### src/rtl/keyed_pkg.sv
// ---------------------------------------------------------------------------
// keyed_pkg
// Shared definitions for the keyed-gate scheme (decoder now, transmitter later).
// The sender XORs each data bit with a key bit from an 8-bit Galois LFSR.
// The receiver must regenerate the identical key stream, so the LFSR math
// lives here and both ends call lfsr_next().
//
// Contents:
//   LFSR_W        - LFSR width (8)
//   LFSR_TAPS     - Galois tap mask for right-shift form (8'hB8)
//   LFSR_ZERO_FIX - substitute seed used when a zero seed is loaded (8'h01)
//   dec_state_t   - decoder FSM states {IDLE, RUN}
//   lfsr_next()   - one LFSR step
// ---------------------------------------------------------------------------
package keyed_pkg;

    localparam int LFSR_W = 8;
    localparam logic [LFSR_W-1:0] LFSR_TAPS     = 8'hB8;
    localparam logic [LFSR_W-1:0] LFSR_ZERO_FIX = 8'h01;

    typedef enum logic {
        IDLE = 1'b0,
        RUN  = 1'b1
    } dec_state_t;

    // Right-shifting Galois step: the bit falling out of position 0 is the
    // key bit, and when it is 1 the taps are folded back into the register.
    function automatic logic [LFSR_W-1:0] lfsr_next(input logic [LFSR_W-1:0] cur);
        return {1'b0, cur[LFSR_W-1:1]} ^ (cur[0] ? LFSR_TAPS : {LFSR_W{1'b0}});
    endfunction

endpackage

### src/rtl/keyed_lfsr.sv
// ---------------------------------------------------------------------------
// keyed_lfsr
// Key-stream generator for the keyed-gate scheme. Holds the LFSR state,
// loads a seed (zero seeds are replaced so the register never locks up),
// and advances one step per consumed key bit.
//
// Ports:
//   clk      in   rising-edge clock
//   rst_n    in   asynchronous active-low reset (state -> LFSR_ZERO_FIX)
//   seed     in   LFSR_W-bit seed value
//   load     in   load seed this cycle (has priority over advance)
//   advance  in   step the LFSR this cycle
//   key      out  current key bit (lfsr[0])
// ---------------------------------------------------------------------------
module keyed_lfsr
    import keyed_pkg::*;
(
    input  logic              clk,
    input  logic              rst_n,
    input  logic [LFSR_W-1:0] seed,
    input  logic              load,
    input  logic              advance,
    output logic              key
);

    logic [LFSR_W-1:0] lfsr_q;

    // LFSR state register. The all-zero state is a fixed point of the
    // Galois LFSR, so a zero seed is mapped to LFSR_ZERO_FIX on load.
    always_ff @(posedge clk or negedge rst_n) begin
        if (!rst_n) begin
            lfsr_q <= LFSR_ZERO_FIX;
        end else if (load) begin
            lfsr_q <= (seed == '0) ? LFSR_ZERO_FIX : seed;
        end else if (advance) begin
            lfsr_q <= lfsr_next(lfsr_q);
        end
    end

    assign key = lfsr_q[0];

endmodule

### src/rtl/keyed_stream_decoder.sv
// ---------------------------------------------------------------------------
// keyed_stream_decoder
// Receiver for the keyed-gate scheme. Regenerates the key stream from a
// shared seed, strips the key from each received serial bit, deserialises
// the decoded bits LSB-first into DATA_W-bit words and presents each word on
// a valid/ready port.
//
// Parameters:
//   DATA_W  bits per output word (2..32)
//   SEED_W  seed width; must equal keyed_pkg::LFSR_W (8)
//
// Ports:
//   clk         in   rising-edge clock
//   rst_n       in   asynchronous active-low reset
//   seed_i      in   key seed
//   seed_ld_i   in   load seed; starts/restarts a session, drops partial word
//   bit_i       in   keyed serial data bit
//   bit_vld_i   in   bit_i valid (no backpressure)
//   data_o      out  decoded word
//   data_vld_o  out  data_o valid
//   data_rdy_i  in   consumer accepts data_o
//   busy_o      out  FSM is in RUN
//   ovf_o       out  sticky overflow (word completed while output stalled)
//   par_err_o   out  parity error for current data_o
//
// Optional feature macro: KEYED_DEC_PARITY_EN
//   Defined   - each word is followed by one keyed even-parity bit; the word
//               is registered when that bit arrives and par_err_o reports a
//               mismatch, held together with data_o.
//   Undefined - no parity bit, par_err_o is constant 0.
// ---------------------------------------------------------------------------
module keyed_stream_decoder
    import keyed_pkg::*;
#(
    parameter int DATA_W = 8,
    parameter int SEED_W = 8
) (
    input  logic              clk,
    input  logic              rst_n,
    input  logic [SEED_W-1:0] seed_i,
    input  logic              seed_ld_i,
    input  logic              bit_i,
    input  logic              bit_vld_i,
    output logic [DATA_W-1:0] data_o,
    output logic              data_vld_o,
    input  logic              data_rdy_i,
    output logic              busy_o,
    output logic              ovf_o,
    output logic              par_err_o
);

    // With parity enabled the shift register keeps all DATA_W data bits while
    // the parity bit arrives; without it, the final data bit goes straight
    // from bit_i into the word, so one fewer stored bit is needed.
`ifdef KEYED_DEC_PARITY_EN
    localparam int FRAME_W = DATA_W + 1;
`else
    localparam int FRAME_W = DATA_W;
`endif
    localparam int SHR_W = FRAME_W - 1;
    localparam int CNT_W = (FRAME_W > 1) ? $clog2(FRAME_W) : 1;
    localparam logic [CNT_W-1:0] LAST_IDX = CNT_W'(FRAME_W - 1);

    dec_state_t state_q, state_d;

    logic               key;
    logic               dec_bit;
    logic               accept;
    logic               word_done;
    logic               stalled;
    logic               load_word;
    logic [CNT_W-1:0]   cnt_q;
    logic [SHR_W-1:0]   shreg_q;
    logic [SHR_W:0]     shift_in;

    keyed_lfsr u_lfsr (
        .clk     (clk),
        .rst_n   (rst_n),
        .seed    (seed_i),
        .load    (seed_ld_i),
        .advance (accept),
        .key     (key)
    );

    // FSM state register.
    always_ff @(posedge clk or negedge rst_n) begin
        if (!rst_n) begin
            state_q <= IDLE;
        end else begin
            state_q <= state_d;
        end
    end

    // Next state: a seed load always lands in RUN; RUN is only left by reset.
    always_comb begin
        state_d = state_q;
        case (state_q)
            IDLE:    if (seed_ld_i) state_d = RUN;
            RUN:     state_d = RUN;
            default: state_d = IDLE;
        endcase
    end

    assign busy_o = (state_q == RUN);

    // A seed load in the same cycle as a valid bit wins; the bit is dropped.
    assign accept    = busy_o && bit_vld_i && !seed_ld_i;
    assign dec_bit   = bit_i ^ key;
    assign shift_in  = {dec_bit, shreg_q};
    assign word_done = accept && (cnt_q == LAST_IDX);
    assign stalled   = data_vld_o && !data_rdy_i;
    assign load_word = word_done && !stalled;

    // Bit counter and deserialiser. New bits enter at the top and move down,
    // so the first bit of a frame ends up at word bit 0. Stale bits need no
    // clearing at a word boundary; the next frame overwrites all of them.
    always_ff @(posedge clk or negedge rst_n) begin
        if (!rst_n) begin
            cnt_q   <= '0;
            shreg_q <= '0;
        end else if (seed_ld_i) begin
            cnt_q   <= '0;
            shreg_q <= '0;
        end else if (accept) begin
            shreg_q <= shift_in[SHR_W:1];
            cnt_q   <= word_done ? '0 : cnt_q + CNT_W'(1);
        end
    end

    // Output word register and valid flag. A completed word is dropped when
    // the current one is still waiting; a transfer coinciding with a new word
    // keeps valid high and replaces the data.
    always_ff @(posedge clk or negedge rst_n) begin
        if (!rst_n) begin
            data_o     <= '0;
            data_vld_o <= 1'b0;
        end else if (load_word) begin
            data_o     <= shift_in[DATA_W-1:0];
            data_vld_o <= 1'b1;
        end else if (data_vld_o && data_rdy_i) begin
            data_vld_o <= 1'b0;
        end
    end

    // Sticky overflow: set on a dropped word, cleared only by a new session.
    always_ff @(posedge clk or negedge rst_n) begin
        if (!rst_n) begin
            ovf_o <= 1'b0;
        end else if (seed_ld_i) begin
            ovf_o <= 1'b0;
        end else if (word_done && stalled) begin
            ovf_o <= 1'b1;
        end
    end

`ifdef KEYED_DEC_PARITY_EN
    // Parity flag travels with data_o: the received parity bit sits above the
    // data bits in shift_in, and even parity means the XOR of all is 0.
    always_ff @(posedge clk or negedge rst_n) begin
        if (!rst_n) begin
            par_err_o <= 1'b0;
        end else if (load_word) begin
            par_err_o <= ^shift_in[DATA_W:0];
        end
    end
`else
    assign par_err_o = 1'b0;
`endif

endmodule

### config.mk
export PLATFORM = ihp-sg13g2
export DESIGN_NAME = keyed_stream_decoder
export DESIGN_NICKNAME = d
export VERILOG_FILES = /design/src/rtl/keyed_pkg.sv /design/src/rtl/keyed_lfsr.sv /design/src/rtl/keyed_stream_decoder.sv
export SDC_FILE = /design/constraint.sdc
export NUM_CORES = 1
export LEC_CHECK = 0
export ABC_AREA = 1
export BUFFER_PORTS_ARGS = -buffer_cell sg13g2_buf_2
export CELL_PAD_IN_SITES_DETAIL_PLACEMENT = 1
export CELL_PAD_IN_SITES_GLOBAL_PLACEMENT = 1
export CORE_UTILIZATION = 43
export CTS_BUF_LIST = sg13g2_buf_16
export DETAILED_ROUTE_END_ITERATION = 12
export PLACE_DENSITY_LB_ADDON = 0.1
export SLEW_MARGIN = 0
export SYNTH_ARGS = -nofsm -noshare
export SYNTH_HDL_FRONTEND = slang
export SYNTH_SLANG_ARGS = --single-unit
### constraint.sdc
create_clock -name clk -period 1.18 [get_ports clk]
set_input_delay 0 -clock clk [delete_from_list [all_inputs] [get_ports clk]]
set_output_delay 0 -clock clk [all_outputs]
set_load 0.01 [all_outputs]
[After elaboration in Yosys (flattened, before gate mapping)]
Index checks and enable logic that the tools add are counted.
Word-level totals
  flip-flop bits (word level): 29
  input port bits: 14
  output and inout bits: 12
  logic and storage cells: 41
Cells by class
  add/sub/neg operators: 1
  equality and inequality tests: 1
  mux-type cells: 15
  bitwise gates (word level): 3
  reduce and logical (&&, ||, !) cells: 14
Operator list (count)
  8-bit two-way mux: 4
  7-bit two-way mux: 2
  3-bit two-way mux: 3
  8-bit logical NOT: 1
  7-bit by 8-bit XOR with 8-bit output: 1
  1-bit logical AND: 7
  2-bit nonzero test: 3
  1-bit two-way mux: 5
  3-bit by 1-bit adder with 3-bit output (second input constant): 1
  3-bit equality test (second input constant): 1
  1-bit logical NOT: 3
  1-bit case mux with 2 select lines: 1
  1-bit NOT: 1
  1-bit XOR: 1

[Depth between registers and ports, before layout]
Gate-level depths: netlist of the first run.
  word-level depth: 6
  gate-level depth with buffers: 7
  mapped depth without buffers: 7

[By module]
A second synthesis of the first run with hierarchy kept.
Unflattened totals
  cells, all modules: 157
  area, all modules: 2489.3 sq um
Modules (own cells, without submodules)
  keyed_stream_decoder: instances 1, cells each 95, area an instance 1634.8 sq um, seq. area each 1028.8 sq um
  keyed_lfsr: instances 1, cells each 62, area an instance 854.5 sq um, seq. area each 391.9 sq um

[Worst setup path after synthesis of the first run]
OpenSTA, ideal clock, no wires.
  path type: register to register
  start: register state_q, in the netlist busy_o
  end: register data_o[0]
  setup time: 120 ps
  data arrival time: 765 ps
  required time: 1060 ps
  path slack: 295 ps
  cell stages (with the launch flop): 8
  path buffers: 0
  period minus slack after synthesis: 885 ps
  path through: dfrbpq_1 nand2_2 inv_2 nand2_2 nor2_2 nand2_2 nand2_1 nand2_1
Between the ends
  longest elaborated chain between the ends: 4
RTL lines
  start: declaration: line keyed_stream_decoder.sv:64  | dec_state_t state_q, state_d;
  start signal: assignment: line keyed_stream_decoder.sv:90  | state_q <= state_d;
  1-bit logical AND (2 in a row): line keyed_stream_decoder.sv:107  | assign accept = busy_o && bit_vld_i && !seed_ld_i;
  1-bit logical AND: line keyed_stream_decoder.sv:110  | assign word_done = accept && (cnt_q == LAST_IDX);
  1-bit logical AND: line keyed_stream_decoder.sv:112  | assign load_word = word_done && !stalled;
  end signal: assignment: line keyed_stream_decoder.sv:138  | data_o <= shift_in[DATA_W-1:0];
  end: declaration: line keyed_stream_decoder.sv:44  | output logic [DATA_W-1:0] data_o,
Every way passes these cells.
A chain may end at the register's enable or synchronous reset.

[Worst setup path after layout of the first run]
  start: register state_q, in the netlist busy_o
  end: register data_o[4]
The elaborated chain is that of the path after synthesis.

==> results.sh, run 1 <==
export IMPL_clock_sinks=29
export IMPL_setup_ws_ns=0.1825
export IMPL_drc=0
export IMPL_worst_setup_path_end_kind="register"
export IMPL_root_buffer="buf_16"
export IMPL_switching_share_pct=15.65
export IMPL_netlist_area_um2=2371
export IMPL_num_rows=19
export IMPL_r2r_end="data_o[4]$_DFFE_PN0P_"
export IMPL_cpPeakStageDelay_ns=0.20
export IMPL_yosysSeqAreaShare_pct=59.91
export IMPL_cts_buffer_depth=2
export IMPL_drv_fanout=0
export IMPL_pwr_share_comb_pct=4.3
export IMPL_placed_area_um2=2647
export IMPL_yosys_warnings=1
export IMPL_pwr_share_clk_pct=48.4
export IMPL_port_buffers=24
export IMPL_antenna_found_initial=0
export IMPL_hold_buffers=0
export IMPL_grt_pass1_vias=1170
export IMPL_stdcell_area_um2=3072
export IMPL_initial_core_util_pct=44.67
export IMPL_path_delay_family="simple AND/OR/NAND/NOR gates"
export IMPL_post_cts_resized=0
export IMPL_cts_made_buffers=9
export IMPL_grt_max_degree=9
export IMPL_grt_usage_pct=5.655
export IMPL_period_share_pct=84.54
export IMPL_drtPass1Iterations=4
export IMPL_yosysTopAreaCell="dfrbpq_1"
export IMPL_worstPathCellList="nand2_2, inv_2, nand2_2, nor2_2, buf_1, nand3_1, nand2_1"
export IMPL_place_congestion=0.4878
export IMPL_fin_skew_ns=0.003210
export IMPL_n_antenna_cell=0
export IMPL_synth_top_area_share_pct=59.91
export IMPL_htreeDepth=3
export IMPL_wl_per_cell_um=23.86
export IMPL_crit_required_ns=1.22
export IMPL_cp_start_kind="register"
export IMPL_tapCellCount=0
export IMPL_avgSynthCellArea_um2=16.35
export IMPL_slowest_stage="dfrbpq_1"
export IMPL_viasPerCell=5.624
export IMPL_crit_buf_inv=2
export IMPL_syn_nets=159
export IMPL_synthToLayoutAreaGrowth_pct=29.53
export IMPL_setup_total_negative_slack_ns=0
export IMPL_post_route_util_pct=57.86
export IMPL_overflow=0
export IMPL_internal_power_mw=2.575
export IMPL_ant_nets=0
export IMPL_period_minus_slack_ns=0.9975
export IMPL_dp_hpwl_mm=3.459
export IMPL_ys_seq_elements=29
export IMPL_yosys_top_cells_area="dfrbpq_1, nand2_1, nand3_1"
export IMPL_drive_gt1_share_pct=21.16
export IMPL_maxCapViolations=0
export IMPL_die_y_um=109.3
export IMPL_worstMarginPinSlew_ns=0.2121
export IMPL_final_hold_viol_count=0
export IMPL_setup_viol=0
export IMPL_maxSlewHeadroom_pct=91.54
export IMPL_timing_rr_start="busy_o$_DFF_PN0_"
export IMPL_whs_path_depth=3
export IMPL_vias=1063
export IMPL_hp_class="in -> reg"
export IMPL_dp_slack_ns=0.1963
export IMPL_grt_pass1_wl_mm=7.286
export IMPL_die_area_um2=11940
export IMPL_final_net_count=202
export IMPL_seq_power_share_pct=47.3
export IMPL_clock_latency_ns=0.16
export IMPL_rrSetupSlack_ns=0.18
export IMPL_cts_setup_buffers=0
export IMPL_fmax_mhz=1002
export IMPL_leakage_nw=142.8
export IMPL_synth_cell_types=19
export IMPL_ios=26
export IMPL_power_mw=3.053
export IMPL_core_area_um2=5309
export IMPL_syn_inst=145
export IMPL_ir_drop_uv=8999
export IMPL_finalMaxSlewViolations=0
export IMPL_die_x_um=109.3
export IMPL_critPathKind="reg -> reg"
export IMPL_arrival_ns=1.04
export IMPL_clkSlewWorstSetupHoldPaths_ns=0.02
export IMPL_switching_power_mw=0.4779
export IMPL_hold_start="seed_i[4]"
export IMPL_status="complete, no violations"
export IMPL_path_max_fanout=8
export IMPL_holdPathEnd="u_lfsr.lfsr_q[4]$_DFFE_PN0P_"
export IMPL_cpMostUsedCell="nand2_2"
export IMPL_drt_iter0_markers=35
export IMPL_reg2reg_depth=7
export IMPL_tritoncts="done"
export IMPL_wl_mm=4.510
export IMPL_p_per_area_nw_per_um2=994.0
export IMPL_rsz0062_at_grt="no"
==> per-layer routing <==
layer	global-route usage (%)	routed length (µm)	share of wire, %	vias up
Metal5	0	0	0	-
Metal4	0	62	1.4	0
Metal3	9.002	1957	43	18
Metal2	14.33	2491	55	471
Metal1	-	-	-	574
==> power groups by stage <==
stage	logic, mW	registers (mW)	clock network [mW]
final	0.131	1.44	1.48
after CTS	0.133	1.44	1.50
after floorplan	0.0769	1.44	0
after detailed placement	0.131	1.45	0
after global routing	0.151	1.45	1.55
after global placement	0.127	1.45	0
==> Yosys cell counts <==
| cell | n |
|---|---|
| a22oi_1 | 2 |
| a21o_1 | 1 |
| buf_1 | 4 |
| nor2_1 | 11 |
| nand2b_1 | 3 |
| o21ai_1 | 13 |
| nor3_1 | 1 |
| tielo | 1 |
| xnor2_1 | 4 |
| inv_1 | 10 |
| inv_2 | 1 |
| nand3_1 | 13 |
| a21oi_1 | 2 |
| nand2_2 | 4 |
| nor2_2 | 1 |
| dfrbpq_1 | 29 |
| nor2b_1 | 3 |
| nand2_1 | 41 |
| inv_4 | 1 |
==> per-stage QoR <==
| step | instances | hold WS, ns |
|---|---|---|
| 4_1_cts | 189 | 0.05118 |
| 3_3_place_gp | 177 | 0.2006 |
| 6_report | 189 | 0.05510 |
| 3_5_place_dp | 177 | 0.2123 |
| 2_1_floorplan | 145 | 0.09701 |
| 5_1_grt | 189 | 0.06353 |
==> layout by cell type, fill, tap and decap left out <==
master    instances
a21o_1            1
a21oi_1           2
a22oi_1           2
buf_1            12
buf_16            9
buf_2            24
dfrbpq_1         29
inv_1            13
inv_2             1
inv_4             1
nand2_1          41
nand2_2           4
nand2b_1          3
nand3_1          13
nor2_1           11
nor2_2            1
nor2b_1           3
nor3_1            1
o21ai_1          13
tielo             1
xnor2_1           4
==> cell type report <==
cell class                      instances  area, µm²
Fill cell                             349       2237
Sequential cell                        29       1421
Multi-Input combinational cell         99      841.9
Clock buffer                            9      408.2
Timing Repair Buffer                   36      304.8
Inverter                               12      72.58
Clock inverter                          3      16.33
Tie cell                                1      7.258
==> kinds of logic after synthesis <==
| group | count (synthesis) | share of synthesized area (%) |
|---|---|---|
| buffers and inverters | 16 | 4.285 |
| other | 1 | 0.3061 |
| DFF | 29 | 59.91 |
| xor gates and xnor gates | 4 | 2.448 |
| AOI/OAI and AO/OA | 18 | 7.189 |
| and+or+nand+nor | 77 | 25.86 |
==> flip-flops by register name (all words and copies together), names as in the netlist <==
| signal | flops |
|---|---|
| ovf_o | 1 |
| busy_o | 1 |
| shreg_q | 7 |
| cnt_q | 3 |
| data_o | 8 |
| u_lfsr.lfsr_q | 8 |
| data_vld_o | 1 |
==> how the worst max path moves through the flow <==
| stage | slack, ns | depth (start not counted) | start | to |
|---|---|---|---|---|
| 2_1_floorplan | 0.30 | 7 | busy_o$_DFF_PN0_ | data_o[0]$_DFFE_PN0P_ |
| 3_3_place_gp | 0.27 | 7 | busy_o$_DFF_PN0_ | data_o[3]$_DFFE_PN0P_ |
| 3_5_place_dp | 0.20 | 7 | busy_o$_DFF_PN0_ | data_o[4]$_DFFE_PN0P_ |
| 4_1_cts | 0.15 | 7 | busy_o$_DFF_PN0_ | data_o[6]$_DFFE_PN0P_ |
| 5_1_grt | 0.06 | 7 | busy_o$_DFF_PN0_ | data_o[1]$_DFFE_PN0P_ |
| 6_report | 0.18 | 7 | busy_o$_DFF_PN0_ | data_o[4]$_DFFE_PN0P_ |
==> worst reg2reg max path, stage by stage, from the launching register on <==
cell and delay (ns):
dfrbpq_1 0.20, nand2_2 0.10, inv_2 0.06, nand2_2 0.10, nor2_2 0.10, buf_1 0.17, nand3_1 0.11, nand2_1 0.05
Power figures use the tool's default switching activity.
==> run 2: changes to the inputs <==
==> constraint.sdc (replaced) <==
create_clock -name clk -period 0.99 [get_ports clk]
set_input_delay 0 -clock clk [delete_from_list [all_inputs] [get_ports clk]]
set_output_delay 0 -clock clk [all_outputs]
set_load 0.01 [all_outputs]
==> run 2 against run 1 <==
  * Final area grew 0.59%
  * Clock skew up 0.00091 ns
  * Critical path type unchanged
  * Non-clock buffer count up 2
  * Routed wire length decreased by 3.3%
  * Utilization increased by 0.34 points
  * Count of clock-buffer cells in the layout unchanged
==> results.sh, run 2 (synthesis gave the netlist of run 1 again) <==
export IMPL_ant_nets=0
export IMPL_drt_iter0_markers=36
export IMPL_wl_per_cell_um=22.83
export IMPL_drtPass1Iterations=4
export IMPL_port_buffers=24
export IMPL_drc=0
export IMPL_die_y_um=109.3
export IMPL_grt_pass1_wl_mm=7.092
export IMPL_seqCellArea_um2=1421
export IMPL_n_antenna_cell=0
export IMPL_post_cts_resized=0
export IMPL_clkSlewWorstSetupHoldPaths_ns=0.02
export IMPL_path_max_fanout=6
export IMPL_multi_input_comb_area_um2=841.9
export IMPL_cts_setup_buffers=0
export IMPL_p_per_area_nw_per_um2=1179
export IMPL_placed_area_um2=2664
export IMPL_drive_gt1_share_pct=21.99
export IMPL_cts_buffer_depth=2
export IMPL_critPathKind="reg -> reg"
export IMPL_htreeDepth=3
export IMPL_clock_sinks=29
export IMPL_worstSetupStartpoint="busy_o$_DFF_PN0_"
export IMPL_status="complete, no violations"
export IMPL_ir_drop_uv=8644
export IMPL_reg2reg_depth=8
export IMPL_fmax_mhz=1146
export IMPL_fin_skew_ns=0.004117
export IMPL_viasPerCell=5.476
export IMPL_num_rows=19
export IMPL_grt_usage_pct=5.526
export IMPL_worst_setup_path_end_kind="register"
export IMPL_period_minus_slack_ns=0.8726
export IMPL_die_area_um2=11940
export IMPL_cp_start_kind="register"
export IMPL_rrSetupSlack_ns=0.12
export IMPL_grt_pass1_vias=1165
export IMPL_timing_rr_start="busy_o$_DFF_PN0_"
export IMPL_worstMarginPinSlew_ns=0.2414
export IMPL_dp_hpwl_mm=3.340
export IMPL_root_buffer="buf_16"
export IMPL_reg_largest_list="data_o x8, u_lfsr.lfsr_q x8, shreg_q x7"
export IMPL_drv_fanout=0
export IMPL_setup_total_negative_slack_ns=0
export IMPL_rsz0062_at_grt="no"
export IMPL_final_net_count=204
export IMPL_final_hold_viol_count=0
export IMPL_period_share_pct=88.15
export IMPL_leakage_nw=140.8
export IMPL_maxCapViolations=0
export IMPL_clock_latency_ns=0.16
export IMPL_tritoncts="done"
export IMPL_antenna_found_initial=0
export IMPL_stdcell_area_um2=3090
export IMPL_endpoint="data_o[0]$_DFFE_PN0P_"
export IMPL_ios=26
export IMPL_synthToLayoutAreaGrowth_pct=30.30
export IMPL_arrival_ns=0.91
export IMPL_maxSlewHeadroom_pct=90.37
export IMPL_setup_viol=0
export IMPL_grt_max_degree=9
export IMPL_overflow=0
export IMPL_layout_common_cells="nand2_1, dfrbpq_1, buf_2"
export IMPL_crit_required_ns=1.03
export IMPL_hp_class="in -> reg"
export IMPL_tapCellCount=0
export IMPL_fill_cells=355
export IMPL_core_area_um2=5309
export IMPL_power_mw=3.642
export IMPL_place_congestion=0.4874
export IMPL_finalMaxSlewViolations=0
export IMPL_die_x_um=109.3
export IMPL_wl_mm=4.361
export IMPL_cts_made_buffers=9
export IMPL_r2r_end="data_o[0]$_DFFE_PN0P_"
export IMPL_final_common_cell="nand2_1"
export IMPL_hold_buffers=0
export IMPL_vias=1046
export IMPL_initial_core_util_pct=44.67
-- run 2: cell types whose count changed in the layout (fill, tap and decap cells not counted) --
cell / change
buf_2: +2
-- run 2: worst min-delay path by stage --
stage | from | to | slack, ns | cells past startpoint
3_3_place_gp | seed_i[6] | u_lfsr.lfsr_q[6]$_DFFE_PN0P_ | 0.20 | 3
5_1_grt | rst_n | u_lfsr.lfsr_q[2]$_DFFE_PN0P_ | 0.05 | 1
2_1_floorplan | rst_n | busy_o$_DFF_PN0_ | 0.1 | 0
4_1_cts | seed_i[6] | u_lfsr.lfsr_q[6]$_DFFE_PN0P_ | 0.04 | 3
6_report | seed_i[6] | u_lfsr.lfsr_q[6]$_DFFE_PN0P_ | 0.04 | 3
3_5_place_dp | rst_n | busy_o$_DFF_PN0_ | 0.21 | 1
-- run 2: through the flow --
step,std cells,utilization [%],hold slack [ns],worst slack (ns)
finish,191,58.20,0.04271,0.1174
global route,191,58.20,0.05339,0.03877
CTS,191,58.17,0.03687,0.07205
detailed placement,179,50.17,0.2062,0.07938
global placement,179,50.17,0.1994,0.1116
floorplan,145,-,0.09701,0.1054
-- run 2: power by group --
group          total (mW)  internal, mW  switching, mW
Clock                1.77          1.33          0.442
Sequential           1.72          1.68         0.0422
Combinational       0.155        0.0677         0.0874
-- run 2: cell type report --
class                      count  share of cell area [%]
inverter                      12                   2.349
clock buffer                   9                   13.21
tie                            1                  0.2349
multi-input combinational     99                   27.25
timing repair buffer          38                   10.45
clock inverter                 3                  0.5285
sequential                    29                   45.98
-- run 2: routing by layer --
metal	up-vias	wire length (µm)	track usage [%]
Metal1	574	-	-
Metal5	-	0	0
Metal3	2	1960	8.616
Metal4	0	2	0
Metal2	470	2397	14.25
-- run 2: critical path, cell delays in order, from the launching register on --
cell and delay, ns:
dfrbpq_1 0.19, nand2_2 0.08, inv_2 0.05, nand2_2 0.05, nor2_2 0.08, nand2_2 0.10, buf_2 0.12, nand2_1 0.04
nand2_1 0.04
